<file path="src/rtl/als_pkg.sv">
// -----------------------------------------------------------------------------
// als_pkg
// Shared constants and state encoding for the PmodALS light-sensor SPI link.
// Used by the responder (ADC emulator) and by the reader side.
//   ALS_DATA_WIDTH  : light value width carried per frame
//   ALS_LEAD_ZEROS  : zero bits sent ahead of the data MSB
//   ALS_FRAME_BITS  : sck rising edges in a complete frame
//   als_resp_state_e: responder frame state (IDLE / ACTIVE)
// -----------------------------------------------------------------------------
package als_pkg;

  localparam int ALS_DATA_WIDTH = 8;
  localparam int ALS_LEAD_ZEROS = 3;
  localparam int ALS_FRAME_BITS = 16;

  typedef enum logic [0:0] {
    ST_IDLE   = 1'b0,
    ST_ACTIVE = 1'b1
  } als_resp_state_e;

endpackage

</file>
<file path="src/rtl/als_sig_sync.sv">
// -----------------------------------------------------------------------------
// als_sig_sync
// Multi-flop synchronizer for an idle-high pin plus edge detector.
// Ports:
//   clk_i   : system clock
//   rst_i   : asynchronous active-high reset (all stages go to 1)
//   pin_i   : asynchronous pin input
//   level_o : synchronized level (last synchronizer stage)
//   rise_o  : one-cycle strobe on a synchronized 0->1 transition
//   fall_o  : one-cycle strobe on a synchronized 1->0 transition
// -----------------------------------------------------------------------------
module als_sig_sync #(
  parameter int DEPTH = 2
) (
  input  logic clk_i,
  input  logic rst_i,
  input  logic pin_i,
  output logic level_o,
  output logic rise_o,
  output logic fall_o
);

  logic [DEPTH-1:0] sync_q;
  logic [DEPTH-1:0] sync_d;
  logic             prev_q;
  logic             prev_d;

  // Next values: shift the pin into the chain, keep a copy of the last stage.
  always_comb begin
    sync_d = {sync_q[DEPTH-2:0], pin_i};
    prev_d = sync_q[DEPTH-1];
  end

  // Synchronizer and edge-history flops; reset to the idle-high level.
  always_ff @(posedge clk_i or posedge rst_i) begin
    if (rst_i) begin
      sync_q <= {DEPTH{1'b1}};
      prev_q <= 1'b1;
    end else begin
      sync_q <= sync_d;
      prev_q <= prev_d;
    end
  end

  assign level_o = sync_q[DEPTH-1];
  assign rise_o  = sync_q[DEPTH-1] & ~prev_q;
  assign fall_o  = ~sync_q[DEPTH-1] & prev_q;

endmodule

</file>
<file path="src/rtl/als_spi_responder.sv">
// -----------------------------------------------------------------------------
// als_spi_responder
// Emulates the PmodALS ADC (ADC081S021 frame format): serializes a light value
// onto sdo in response to the reader's cs/sck. All pins are oversampled by
// clk_i; nothing is clocked by sck.
// Ports:
//   clk_i, rst_i      : system clock, asynchronous active-high reset
//   value_i           : light value, sampled at frame start (cs fall)
//   cs_i, sck_i       : SPI chip select (active-low) and clock from the reader
//   sdo_o, sdo_oe_o   : serial data and its output enable
//   busy_o            : frame active
//   done_o / short_o  : one-cycle pulse at frame end, complete / truncated
// Optional build macro ALS_RESP_STATS_EN adds:
//   frames_o, errors_o: wrapping 16-bit counts of done_o / short_o pulses
// -----------------------------------------------------------------------------
module als_spi_responder
  import als_pkg::*;
#(
  parameter int DATA_WIDTH  = ALS_DATA_WIDTH,
  parameter int LEAD_ZEROS  = ALS_LEAD_ZEROS,
  parameter int FRAME_BITS  = ALS_FRAME_BITS,
  parameter int SYNC_STAGES = 2
) (
  input  logic                  clk_i,
  input  logic                  rst_i,
  input  logic [DATA_WIDTH-1:0] value_i,
  input  logic                  cs_i,
  input  logic                  sck_i,
  output logic                  sdo_o,
  output logic                  sdo_oe_o,
  output logic                  busy_o,
  output logic                  done_o,
`ifdef ALS_RESP_STATS_EN
  output logic [15:0]           frames_o,
  output logic [15:0]           errors_o,
`endif
  output logic                  short_o
);

  localparam int TRAIL_BITS = FRAME_BITS - LEAD_ZEROS - DATA_WIDTH;
  localparam int CNT_W      = $clog2(FRAME_BITS + 1);
  localparam logic [CNT_W-1:0] CNT_FULL = CNT_W'(FRAME_BITS);

  logic cs_lvl, cs_rise, cs_fall;
  logic sck_lvl, sck_rise, sck_fall;

  als_resp_state_e state_q, state_d;
  logic [FRAME_BITS-1:0] shift_q, shift_d, load_s;
  logic [CNT_W-1:0]      rise_cnt_q, rise_cnt_d;
  logic pending_q, pending_d;
  logic busy_q, busy_d;
  logic done_q, done_d;
  logic short_q, short_d;

  als_sig_sync #(.DEPTH(SYNC_STAGES)) u_cs_sync (
    .clk_i   (clk_i),
    .rst_i   (rst_i),
    .pin_i   (cs_i),
    .level_o (cs_lvl),
    .rise_o  (cs_rise),
    .fall_o  (cs_fall)
  );

  als_sig_sync #(.DEPTH(SYNC_STAGES)) u_sck_sync (
    .clk_i   (clk_i),
    .rst_i   (rst_i),
    .pin_i   (sck_i),
    .level_o (sck_lvl),
    .rise_o  (sck_rise),
    .fall_o  (sck_fall)
  );

  // Frame image: leading zeros, value MSB-first, trailing zeros.
  assign load_s = {{(FRAME_BITS-DATA_WIDTH){1'b0}}, value_i} << TRAIL_BITS;

  // State register.
  always_ff @(posedge clk_i or posedge rst_i) begin
    if (rst_i) begin
      state_q <= ST_IDLE;
    end else begin
      state_q <= state_d;
    end
  end

  // Next-state logic: a frame is bracketed by synchronized cs edges.
  always_comb begin
    state_d = state_q;
    case (state_q)
      ST_IDLE: begin
        if (cs_fall) begin
          state_d = ST_ACTIVE;
        end else begin
          state_d = ST_IDLE;
        end
      end
      ST_ACTIVE: begin
        if (cs_rise) begin
          state_d = ST_IDLE;
        end else begin
          state_d = ST_ACTIVE;
        end
      end
      default: state_d = ST_IDLE;
    endcase
  end

  // Output/datapath logic. cs rise is tested first so a coincident sck edge
  // is dropped. A fall only shifts after a rise (pending), which makes the
  // frame independent of the sck idle level.
  always_comb begin
    shift_d    = shift_q;
    rise_cnt_d = rise_cnt_q;
    pending_d  = pending_q;
    busy_d     = busy_q;
    done_d     = 1'b0;
    short_d    = 1'b0;
    case (state_q)
      ST_IDLE: begin
        if (cs_fall) begin
          shift_d    = load_s;
          rise_cnt_d = '0;
          pending_d  = 1'b0;
          busy_d     = 1'b1;
        end else begin
          busy_d     = 1'b0;
        end
      end
      ST_ACTIVE: begin
        if (cs_rise) begin
          shift_d    = '0;
          rise_cnt_d = '0;
          pending_d  = 1'b0;
          busy_d     = 1'b0;
          if (rise_cnt_q == CNT_FULL) begin
            done_d  = 1'b1;
          end else begin
            short_d = 1'b1;
          end
        end else if (sck_rise && !cs_lvl) begin
          if (rise_cnt_q != CNT_FULL) begin
            rise_cnt_d = rise_cnt_q + CNT_W'(1);
          end else begin
            rise_cnt_d = rise_cnt_q;
          end
          pending_d = 1'b1;
        end else if (sck_fall && !sck_lvl && pending_q) begin
          shift_d   = {shift_q[FRAME_BITS-2:0], 1'b0};
          pending_d = 1'b0;
        end else begin
          pending_d = pending_q;
        end
      end
      default: begin
        shift_d    = '0;
        rise_cnt_d = '0;
        pending_d  = 1'b0;
        busy_d     = 1'b0;
      end
    endcase
  end

  // Datapath and registered status flops.
  always_ff @(posedge clk_i or posedge rst_i) begin
    if (rst_i) begin
      shift_q    <= '0;
      rise_cnt_q <= '0;
      pending_q  <= 1'b0;
      busy_q     <= 1'b0;
      done_q     <= 1'b0;
      short_q    <= 1'b0;
    end else begin
      shift_q    <= shift_d;
      rise_cnt_q <= rise_cnt_d;
      pending_q  <= pending_d;
      busy_q     <= busy_d;
      done_q     <= done_d;
      short_q    <= short_d;
    end
  end

  assign sdo_o    = shift_q[FRAME_BITS-1];
  assign sdo_oe_o = busy_q;
  assign busy_o   = busy_q;
  assign done_o   = done_q;
  assign short_o  = short_q;

`ifdef ALS_RESP_STATS_EN
  logic [15:0] frames_q, frames_d;
  logic [15:0] errors_q, errors_d;

  // Frame statistics: count completed and truncated frames, wrapping.
  always_comb begin
    frames_d = frames_q;
    errors_d = errors_q;
    if (done_d) begin
      frames_d = frames_q + 16'd1;
    end else begin
      frames_d = frames_q;
    end
    if (short_d) begin
      errors_d = errors_q + 16'd1;
    end else begin
      errors_d = errors_q;
    end
  end

  // Statistics counter flops.
  always_ff @(posedge clk_i or posedge rst_i) begin
    if (rst_i) begin
      frames_q <= 16'd0;
      errors_q <= 16'd0;
    end else begin
      frames_q <= frames_d;
      errors_q <= errors_d;
    end
  end

  assign frames_o = frames_q;
  assign errors_o = errors_q;
`endif

endmodule

</file>
<file path="config.mk">
export PLATFORM = asap7
export DESIGN_NAME = als_spi_responder
export DESIGN_NICKNAME = d
export VERILOG_FILES = /design/src/rtl/als_pkg.sv /design/src/rtl/als_sig_sync.sv /design/src/rtl/als_spi_responder.sv
export SDC_FILE = /design/constraint.sdc
export NUM_CORES = 1
export LEC_CHECK = 0
export ABC_AREA = 1
export BUFFER_PORTS_ARGS = -buffer_cell BUFx2_ASAP7_75t_R
export CORE_ASPECT_RATIO = 0.6
export CORE_MARGIN = 1
export CORE_UTILIZATION = 62
export CORNER = TC
export CTS_CLUSTER_SIZE = 30
export DETAILED_ROUTE_END_ITERATION = 12
export PLACE_DENSITY_LB_ADDON = 0.3
export RECOVER_POWER = 50
export SETUP_SLACK_MARGIN = 10.0
export SLEW_MARGIN = 20
export SYNTH_ARGS = -nofsm -noshare
export SYNTH_HDL_FRONTEND = slang
export SYNTH_SLANG_ARGS = --single-unit
</file>
<file path="constraint.sdc">
# times in ps, capacitances in fF
create_clock -name clk_i -period 450 [get_ports clk_i]
set_clock_uncertainty 10 [all_clocks]
set_input_delay 90 -clock clk_i [delete_from_list [all_inputs] [get_ports clk_i]]
set_output_delay 90 -clock clk_i [all_outputs]
set_load 0.5 [all_outputs]
</file>
==> results of run 1 <==
==> metrics by stage <==
step / hold slack (ps) / setup slack, ps / instances / total power [uW]
after global routing: 17.71 / 112.1 / 203 / 146.9
final: 21.25 / 125.0 / 203 / 142.2
after CTS: 20.88 / 128.5 / 203 / 142.5
after detailed placement: 37.45 / 136.0 / 199 / 115.1
after global placement: 36.70 / 150.0 / 199 / 113.8
after floorplan: 36.63 / 188.2 / 155 / 109.5
==> cells in the mapped netlist (all sizes together) <==
cell type and instances:
NAND2 16, NAND3 3, OAI22 3, NOR2 9, AOI21 4, AND4 1, OR3 1, OAI21 7
TIEHI 1, AO21 4, AND3 3, AND2 3, BUF 4, DFFASRHQN 27, OA21 8, AO22 7
NOR3 1, INV 27
==> layout by cell type (no fill, tap or decap) <==
cell type    Yosys  final
DFFASRHQNx1     27     27
NAND2x1         16     16
OR3x1            1      1
AND4x1           1      1
INVx1           25     26
AND2x2           3      3
TIEHIx1          1     27
INVx3            1      1
AO21x1           4      4
OAI21x1          7      7
AO22x1           7      7
OAI22x1          3      3
BUFx2            3     21
OA21x2           8      8
NOR3x1           1      1
AND3x1           3      3
BUFx3            0      1
AOI21x1          4      4
NAND3x1          3      3
NOR2x1           9      9
==> registers in the layout (all words and copies together), names as in the netlist <==
| signal | flops |
|---|---|
| shift_q | 11 |
| rise_cnt_q | 5 |
| u_cs_sync.sync_q | 2 |
| u_sck_sync.sync_q | 2 |
| busy_o | 1 |
| done_o | 1 |
| pending_q | 1 |
| short_o | 1 |
| state_q | 1 |
| u_cs_sync.prev_q | 1 |
| u_sck_sync.prev_q | 1 |
==> layer usage <==
| layer | vias up | GRT usage |
|---|---|---|
| M4 | 8 | 0.02562 |
| M5 | 0 | 0.009673 |
| M6 | 0 | 0 |
| M7 | - | 0 |
| M2 | 664 | 0.1605 |
| M1 | 468 | - |
| M3 | 98 | 0.1288 |
==> report_power, final <==
group	total, uW	switching [uW]	internal [uW]	leakage [uW]
sequential	74.2	8.47	65.7	0.00448
clock	28.9	19.8	9.11	0.000273
combinational	39.2	21.5	17.7	0.00832
total	142	49.7	92.5	0.0131
==> cells by family (layout without fill, tap and decap cells) <==
family          after synthesis  count (layout)  share of synthesized area
other cells                   1              27                   0.002276
buf+inv                      31              49                    0.08270
simple gates                 37              37                     0.1844
flops                        27              27                     0.5326
compound gates               33              33                     0.1980
==> final cells by class <==
cell class | count | area share
Timing Repair Buffer | 18 | 0.05905
Multi-Input combinational cell | 70 | 0.3271
Tie cell | 27 | 0.05256
Sequential cell | 27 | 0.4555
Clock buffer | 4 | 0.01298
Inverter | 27 | 0.05386
Tap cell | 30 | 0.03894
==> final timing paths <==
path,startpoint,end,cells after the start
max in group asynchronous,rst_i,u_sck_sync.sync_q[0]$_DFF_PP1_,3
hold reg to reg,u_sck_sync.sync_q[0]$_DFF_PP1_,u_sck_sync.sync_q[1]$_DFF_PP1_,1
hold / removal,cs_i,u_cs_sync.sync_q[0]$_DFF_PP1_,1
min in group asynchronous,rst_i,done_o$_DFF_PP0_,2
setup reg to reg,state_q$_DFF_PP0_,shift_q[14]$_DFFE_PP0P_,6
setup / recovery,state_q$_DFF_PP0_,shift_q[14]$_DFFE_PP0P_,6
==> flow_summary_export.csv, run 1 <==
group,metric,value,unit
detailed_routing,vias,1238,
place,placedInstanceArea,22.21,sq um
worst_setup_path,crit_arrival,361,ps
status,outcome,"complete, no violations",
place,dpl.hpwl,235.3,um
global_route,grt_start_max_net_pins,18,
sta,final.setup.tns,0,ps
sta,tightest_slew,141.2,ps
clock_tree,cts_setup_buffers,0,
finish,num-fill-cells,144,
detailed_routing,route.m3.wl,140,um
synth,ys_warn_count,1,
finish,multi_input_area,7.348,sq um
detailed_routing,wl_m4,41,um
worst_setup_path,ff2ff_setup_slack,125,ps
clock_tree,cts.htree.levels,1,
clock_tree,root_buffer,"BUFx2",
finish,finish.utilization,0.7783,
finish,num-nets-final,186,
synth,avgSynthCellArea,0.1490,sq um
synth,syn_area,19.22,sq um
synth,synth-seq-cells,27,
worst_setup_path,worstSetupPathType,"flip-flop to flip-flop",
die,chipWidth,9.187,um
die,row_count,15,
worst_setup_path,cp_max_fo,17,
clock_tree,clk_latency,51,ps
pwr,ir_drop,1.855,mV
finish,seqCellArea,10.24,sq um
detailed_routing,drt-total-wl,295,um
worst_setup_path,path_cells,"INVx1, AOI21x1, INVx1, OAI21x1, INVx1, OAI22x1",
detailed_routing,drt-m2-wl,109,um
global_route,overflow,0,
clock_tree,cts_resized,0,
sta,rsz0062_at_grt,"no",
min_path,hold_path.class,"input pin to flip-flop",
die,core_area,28.87,sq um
die,die-height,6.312,um
place,finalWeightedCongestion,0.4923,
worst_setup_path,crit_required,487,ps
pwr,p_per_area,6331,nW/um^2
worst_setup_path,cpPeakStageDelay,101,ps
sta,fin_crit,325.0,ps
global_route,grt_pass1_vias,1149,
clock_tree,cts_tree,"built",
sta,finalHoldViolations,0,
global_route,grt_pass1_wl,502,um
finish,drive_gt1_frac,0.1965,
finish,insertedDiodeCount,0,
finish,syn_to_final_growth,16.92,%
worst_setup_path,critPathBufInv,3,
synth,synthTopCellsByArea,"DFFASRHQNx1 (53%), NAND2x1 (7.3%), INVx1 (5.7%), AO22x1 (4.8%), OA21x2 (4.2%)",
detailed_routing,final_antenna_net_count,0,
die,die-area,57.99,sq um
clock_tree,clk_path_buf_depth,2,
detailed_routing,avgRoutedWirePerCell,1.453,um
die,initial_core_util,0.6657,
clock_tree,cts-buffers-inserted,3,
worst_setup_path,path_delay_family,"buffers and inverters",
detailed_routing,avgViaCountPerCell,6.099,
pwr,p_leak,0.01307,uW
global_route,grt_util_all_layers,0.06625,
synth,synth_top_cell_by_area,"DFFASRHQNx1",
synth,syn_inst,129,
finish,postLayoutCellArea,22.47,sq um
clock_tree,cts_sinks,27,
sta,finalCritPeriodShare,0.7221,
sta,maxSlewViolCount,0,
run,drv_cap,0,
place,port_buffers,16,
synth,synth_top_cell_area_share,0.5326,
worst_setup_path,cp-end-kind,"flip-flop",
worst_setup_path,crit_path_top_delay_cell,"DFFASRHQNx1",
detailed_routing,top_layer_used,"M5",
synth,yosysSeqAreaShare,0.5326,
synth,synth_cell_types,21,
clock_tree,clkSlewWorstSetupHoldPaths,42,ps
worst_setup_path,cp-start-kind,"flip-flop",
detailed_routing,drt_pre_antenna_iters,2,
sta,max_freq,3077,MHz
die,ios,17,
sta,setup_viol,0,
detailed_routing,drt_iter0_markers,22,
detailed_routing,drcViolationCount,0,
worst_setup_path,cpMostUsedCell,"INVx1",
clock_tree,cts_hold_buf,0,
sta,slew_headroom,0.5588,
Note: power is estimated with default switching activity, not from simulation.
==> inputs of run 2 (changes only) <==
CORE_UTILIZATION = 57   (was 62)
clock period = 330 ps   (was 450 ps; I/O delays follow)
==> flow_summary_export.csv, run 2 (synthesis gave the netlist of run 1 again) <==
group,metric,value,unit
finish,reg.largest.list,"shift_q: 11 flops, rise_cnt_q: 5 flops",
finish,final_cells,210,
sta,rsz0062_at_grt,"no",
worst_setup_path,cp_max_fo,11,
clock_tree,root_buffer,"BUFx2",
place,finalWeightedCongestion,0.4908,
die,die-height,6.497,um
detailed_routing,drt_iter0_markers,3,
die,row_count,16,
detailed_routing,vias,1231,
die,chipWidth,9.495,um
die,die-area,61.69,sq um
worst_setup_path,crit_required,356,ps
global_route,grt_util_all_layers,0.06626,
place,dpl.hpwl,243.9,um
die,ios,17,
sta,tightest_slew,183.7,ps
clock_tree,cts.htree.levels,1,
worst_setup_path,worstSetupPathType,"flip-flop to flip-flop",
finish,final_cell_mix,"DFFASRHQNx1 (27), TIEHIx1 (27), INVx1 (26), BUFx2 (22), NAND2x1 (16)",
finish,syn_to_final_growth,20.03,%
detailed_routing,drt-total-wl,303,um
sta,finalCritPeriodShare,0.8837,
detailed_routing,final_antenna_net_count,0,
sta,max_freq,3429,MHz
worst_setup_path,crit_arrival,317,ps
detailed_routing,drt_pre_antenna_iters,3,
clock_tree,cts_resized,0,
sta,fin_hold_ws,14.54,ps
clock_tree,clk_latency,51,ps
finish,largest_reg_flops,11,
sta,maxSlewViolCount,0,
worst_setup_path,cp-start-kind,"flip-flop",
status,outcome,"complete, no violations",
clock_tree,cts_tree,"built",
die,core_area,32.19,sq um
global_route,grt_pass1_vias,1215,
finish,drive_gt1_frac,0.2191,
pwr,p_leak,0.01376,uW
sta,finalHoldViolations,0,
die,initial_core_util,0.5969,
worst_setup_path,cp-end-kind,"flip-flop",
place,dp.cells,204,
clock_tree,clkSlewWorstSetupHoldPaths,45,ps
clock_tree,cts_hold_buf,2,
finish,insertedDiodeCount,0,
global_route,grtUsagem4,0.03091,
sta,fin_crit,291.6,ps
global_route,overflow,0,
pwr,ir_drop,2.992,mV
finish,num-nets-final,191,
detailed_routing,drcViolationCount,0,
finish,postLayoutCellArea,23.07,sq um
min_path,hold_path.class,"input pin to flip-flop",
sta,final.setup.tns,0,ps
sta,slew_headroom,0.4260,
global_route,busiest_layer,"M3",
run,drv_cap,0,
detailed_routing,avgRoutedWirePerCell,1.443,um
pwr,p_per_area,8965,nW/um^2
clock_tree,clk_path_buf_depth,2,
clock_tree,cts_setup_buffers,0,
pwr,finalPower,206.8,uW
clock_tree,cts_sinks,27,
sta,setup_viol,0,
finish,largest-register,"shift_q",
global_route,use_m3,0.1430,
global_route,grt_pass1_wl,520,um
detailed_routing,avgViaCountPerCell,5.862,
place,port_buffers,16,
global_route,grt_start_max_net_pins,20,
place,placedInstanceArea,22.53,sq um
global_route,m2_usage,0.1388,
clock_tree,cts-buffers-inserted,3,
## run 2: worst paths after layout
kind / slack [ps] / to / start / depth (start not counted)
max in group asynchronous: 173 / rise_cnt_q[3]$_DFFE_PP0P_ / rst_i / 3
hold reg to reg: 36 / u_cs_sync.sync_q[1]$_DFF_PP1_ / u_cs_sync.sync_q[0]$_DFF_PP1_ / 1
setup / recovery: 38 / shift_q[6]$_DFFE_PP0P_ / state_q$_DFF_PP0_ / 6
hold / removal: 15 / u_cs_sync.sync_q[0]$_DFF_PP1_ / cs_i / 2
setup reg to reg: 38 / shift_q[6]$_DFFE_PP0P_ / state_q$_DFF_PP0_ / 6
min in group asynchronous: 38 / state_q$_DFF_PP0_ / rst_i / 2
## run 2: worst max-delay path: stages (launching register included)
cell         delay (ps)
DFFASRHQNx1          71
BUFx3                32
AOI21x1              27
INVx1                20
OAI21x1              45
BUFx3                41
OA21x2               25
## run 2: layout make-up
type                    instances  area (sq um)
inverters                      27         1.210
clock buffers                   4        0.4228
repair buffers                 23         1.735
well taps                      32        0.9331
fillers                       157         9.127
tie cells                      27         1.181
multi-input cells              70         7.348
flip-flops and latches         27         10.24
## run 2: metrics by stage
stage	utilization	setup WS (ps)
floorplan	-	68.18
global placement	0.6997	53.00
detailed placement	0.6997	49.20
CTS	0.7174	39.01
global route	0.7165	29.83
finish	0.7165	38.38
## run 2: where the power goes
part	internal [uW]	total, uW	switching (uW)
clock network	22.1	50.2	28.0
logic	25.9	56.7	30.8
registers	89.6	99.9	10.3
total	138	207	69.1
## run 2: routing by layer
layer | vias to the layer above | routed length [um]
M7 | - | 0
M6 | 0 | 0
M5 | 0 | 4
M4 | 9 | 28
M3 | 63 | 157
M2 | 681 | 113
M1 | 478 | -
==> inputs of run 3 (changes only) <==
ABC_AREA = not set   (was 1)
CORE_UTILIZATION = 58   (was 57)
==> flow_summary_export.csv, run 3 <==
group,metric,value,unit
detailed_routing,final_antenna_net_count,0,
sta,setup_ws,59.74,ps
sta,finalHoldViolations,0,
worst_setup_path,crit_required,351,ps
worst_setup_path,ff2ff_setup_slack,60,ps
finish,largest_reg_flops,11,
die,ios,17,
synth,ys_warn_count,1,
detailed_routing,avgViaCountPerCell,6.327,
synth,syn_area,20.35,sq um
worst_setup_path,path_depth,4,
synth,yosysSeqAreaShare,0.5029,
sta,rsz0062_at_grt,"no",
sta,maxSlewViolCount,0,
pwr,ir_drop,2.165,mV
sta,fin_crit,270.3,ps
place,port_buffers,16,
global_route,overflow,0,
global_route,grt_start_max_net_pins,22,
detailed_routing,vias,1335,
finish,num-fill-cells,165,
pwr,seq_power_share,0.493,
clock_tree,cts_sinks,27,
synth,synthTopCellsByArea,"DFFASRHQNx1 (50%), OA211x2 (6.3%), INVx1 (6.0%), AO22x1 (4.5%), AO21x1 (3.9%)",
pwr,swShare,0.3368,
finish,reg.largest.list,"shift_q: 11 flops, rise_cnt_q: 5 flops",
clock_tree,cts-buffers-inserted,3,
sta,tightest_slew,114.0,ps
synth,yosys_most_used_dff,"DFFASRHQNx1",
detailed_routing,drt_iter0_markers,32,
global_route,grt_pass1_vias,1289,
synth,synthTopCellsByCount,"INVx1 (28), DFFASRHQNx1 (27), OA211x2 (11)",
die,row_count,16,
place,dpl.hpwl,256.5,um
finish,final_cell_mix,"INVx1 (28), DFFASRHQNx1 (27), TIEHIx1 (27), BUFx2 (24), OA211x2 (11)",
worst_setup_path,worstSetupPathType,"flip-flop to flip-flop",
finish,final_cells,211,
synth,synth-seq-cells,27,
finish,num-nets-final,192,
synth,synth_top_cell_area_share,0.5029,
pwr,finalPower,174.4,uW
synth,syn_inst,134,
min_path,hp-start,"sck_i",
status,outcome,"complete, no violations",
place,pre_cts_slack,69.17,ps
pwr,p_clk_frac,0.227,
min_path,hold_path.class,"input pin to flip-flop",
die,die-area,63.55,sq um
worst_setup_path,reg2reg_to,"shift_q[14]$_DFFE_PP0P_",
detailed_routing,avgRoutedWirePerCell,1.583,um
worst_setup_path,cp-start-kind,"flip-flop",
place,finalWeightedCongestion,0.5196,
pwr,switching_power,58.74,uW
sta,max_freq,3700,MHz
clock_tree,cts_resized,0,
pwr,p_comb_frac,0.280,
finish,drive_gt1_frac,0.3184,
worst_setup_path,cp_max_fo,11,
synth,async_flop_share,1.000,
clock_tree,clk_path_buf_depth,2,
die,core_area,32.89,sq um
worst_setup_path,r2r_cells,4,
pwr,power.internal,115.7,uW
finish,largest-register,"shift_q",
finish,finish.utilization,0.7207,
detailed_routing,drt_pre_antenna_iters,3,
run,drv_cap,0,
pwr,p_per_area,7358,nW/um^2
worst_setup_path,r2r-start,"u_cs_sync.sync_q[1]$_DFF_PP1_",
synth,avgSynthCellArea,0.1519,sq um
clock_tree,clk_latency,51,ps
worst_setup_path,path_cells,"INVx6, OR3x1, OAI21x1, OAI22x1",
global_route,grt_pass1_wl,567,um
finish,insertedDiodeCount,0,
clock_tree,cts_tree,"built",
worst_setup_path,critPathLaunch,"u_cs_sync.sync_q[1]$_DFF_PP1_",
clock_tree,root_buffer,"BUFx2",
worst_setup_path,cp-end-kind,"flip-flop",
worst_setup_path,crit_arrival,292,ps
detailed_routing,drt-total-wl,334,um
finish,final_common_cell,"INVx1",
sta,finalCritPeriodShare,0.8190,
place,dp.cells,205,
clock_tree,cts_setup_buffers,0,
worst_setup_path,critPathBufInv,1,
sta,final.setup.tns,0,ps
synth,synth_top_cell_by_area,"DFFASRHQNx1",
die,die-height,6.588,um
synth,synth_cell_types,31,
finish,seqCellArea,10.24,sq um
worst_setup_path,path_delay_family,"flip-flops",
sta,setup_viol,0,
finish,multi_input_area,8.179,sq um
worst_setup_path,cpPeakStageDelay,102,ps
synth,synth_most_common_cell,"INVx1",
sta,slew_headroom,0.6437,
die,initial_core_util,0.6188,
global_route,grt_util_all_layers,0.07203,
worst_setup_path,crit_path_top_delay_cell,"DFFASRHQNx1",
clock_tree,cts_hold_buf,2,
finish,syn_to_final_growth,16.47,%
clock_tree,cts.htree.levels,1,
pwr,p_leak,0.01453,uW
detailed_routing,drcViolationCount,0,
die,chipWidth,9.647,um
worst_setup_path,endpoint,"shift_q[14]$_DFFE_PP0P_",
clock_tree,clkSlewWorstSetupHoldPaths,42,ps
==> run 3: cell types whose count changed after synthesis, moves of 3 or more <==
cell,before,now
INVx1,25,28
NAND2x1,16,1
OR3x1,1,4
OA211x2,0,11
AND2x2,3,6
OA21x2,8,5
NOR2x1,9,4
AO21x1,4,9
OAI21x1,7,3
AO21x2,0,3
==> run 3: logic make-up (layout without fill, tap and decap cells) <==
| group | count (synthesis) | after routing | share of synthesized area |
|---|---|---|---|
| flops | 27 | 27 | 0.5029 |
| buf+inv | 35 | 54 | 0.09312 |
| other cells | 1 | 27 | 0.002149 |
| simple gates | 20 | 20 | 0.09527 |
| fa+ha+maj | 1 | 1 | 0.006447 |
| compound gates | 50 | 50 | 0.3001 |
==> run 3: area by class of cell <==
cell class              count  area share
inverters                  29     0.05658
flip-flops and latches     27      0.4317
repair buffers             21     0.06519
well taps                  32     0.03936
multi-input cells          71      0.3450
tie cells                  27     0.04982
clock buffers               4     0.01230
==> run 3: routing by layer <==
layer / routed length, um / track usage
M7: 0 / 0
M5: 7 / 0.01410
M4: 41 / 0.03460
M6: 0 / 0
M2: 128 / 0.1751
M3: 156 / 0.1319
==> run 3: worst min path at each step <==
stage                                                 to  slack (ps)  cells after the start
after global placement    u_sck_sync.sync_q[1]$_DFF_PP1_          37                      1
after detailed placement   u_cs_sync.sync_q[1]$_DFF_PP1_          38                      1
final                     u_sck_sync.sync_q[0]$_DFF_PP1_          15                      2
after CTS                 u_sck_sync.sync_q[0]$_DFF_PP1_          14                      2
after floorplan            u_cs_sync.sync_q[1]$_DFF_PP1_          37                      1
after global routing      u_sck_sync.sync_q[0]$_DFF_PP1_          11                      2
==> run 3: power groups by stage <==
stage / Clock [uW] / Combinational (uW) / Sequential [uW]
after global routing: 43.0 / 51.5 / 86.5
final: 39.6 / 48.8 / 86.0
after detailed placement: 0 / 48.3 / 88.6
after CTS: 39.9 / 48.9 / 86.1
after floorplan: 0 / 42.9 / 87.1
after global placement: 0 / 47.6 / 88.2
==> run 3: through the flow <==
stage | hold slack, ps | area (sq um)
global placement | 37.16 | 23.30
finish | 14.97 | 23.71
detailed placement | 38.14 | 23.30
CTS | 14.47 | 23.74
global route | 11.10 | 23.71
floorplan | 36.63 | 21.49
==> run 3: worst register-to-register path, stage delays in order (launching register included) <==
cell         delay (ps)
DFFASRHQNx1         102
INVx6                21
OR3x1                40
OAI21x1              53
OAI22x1              26
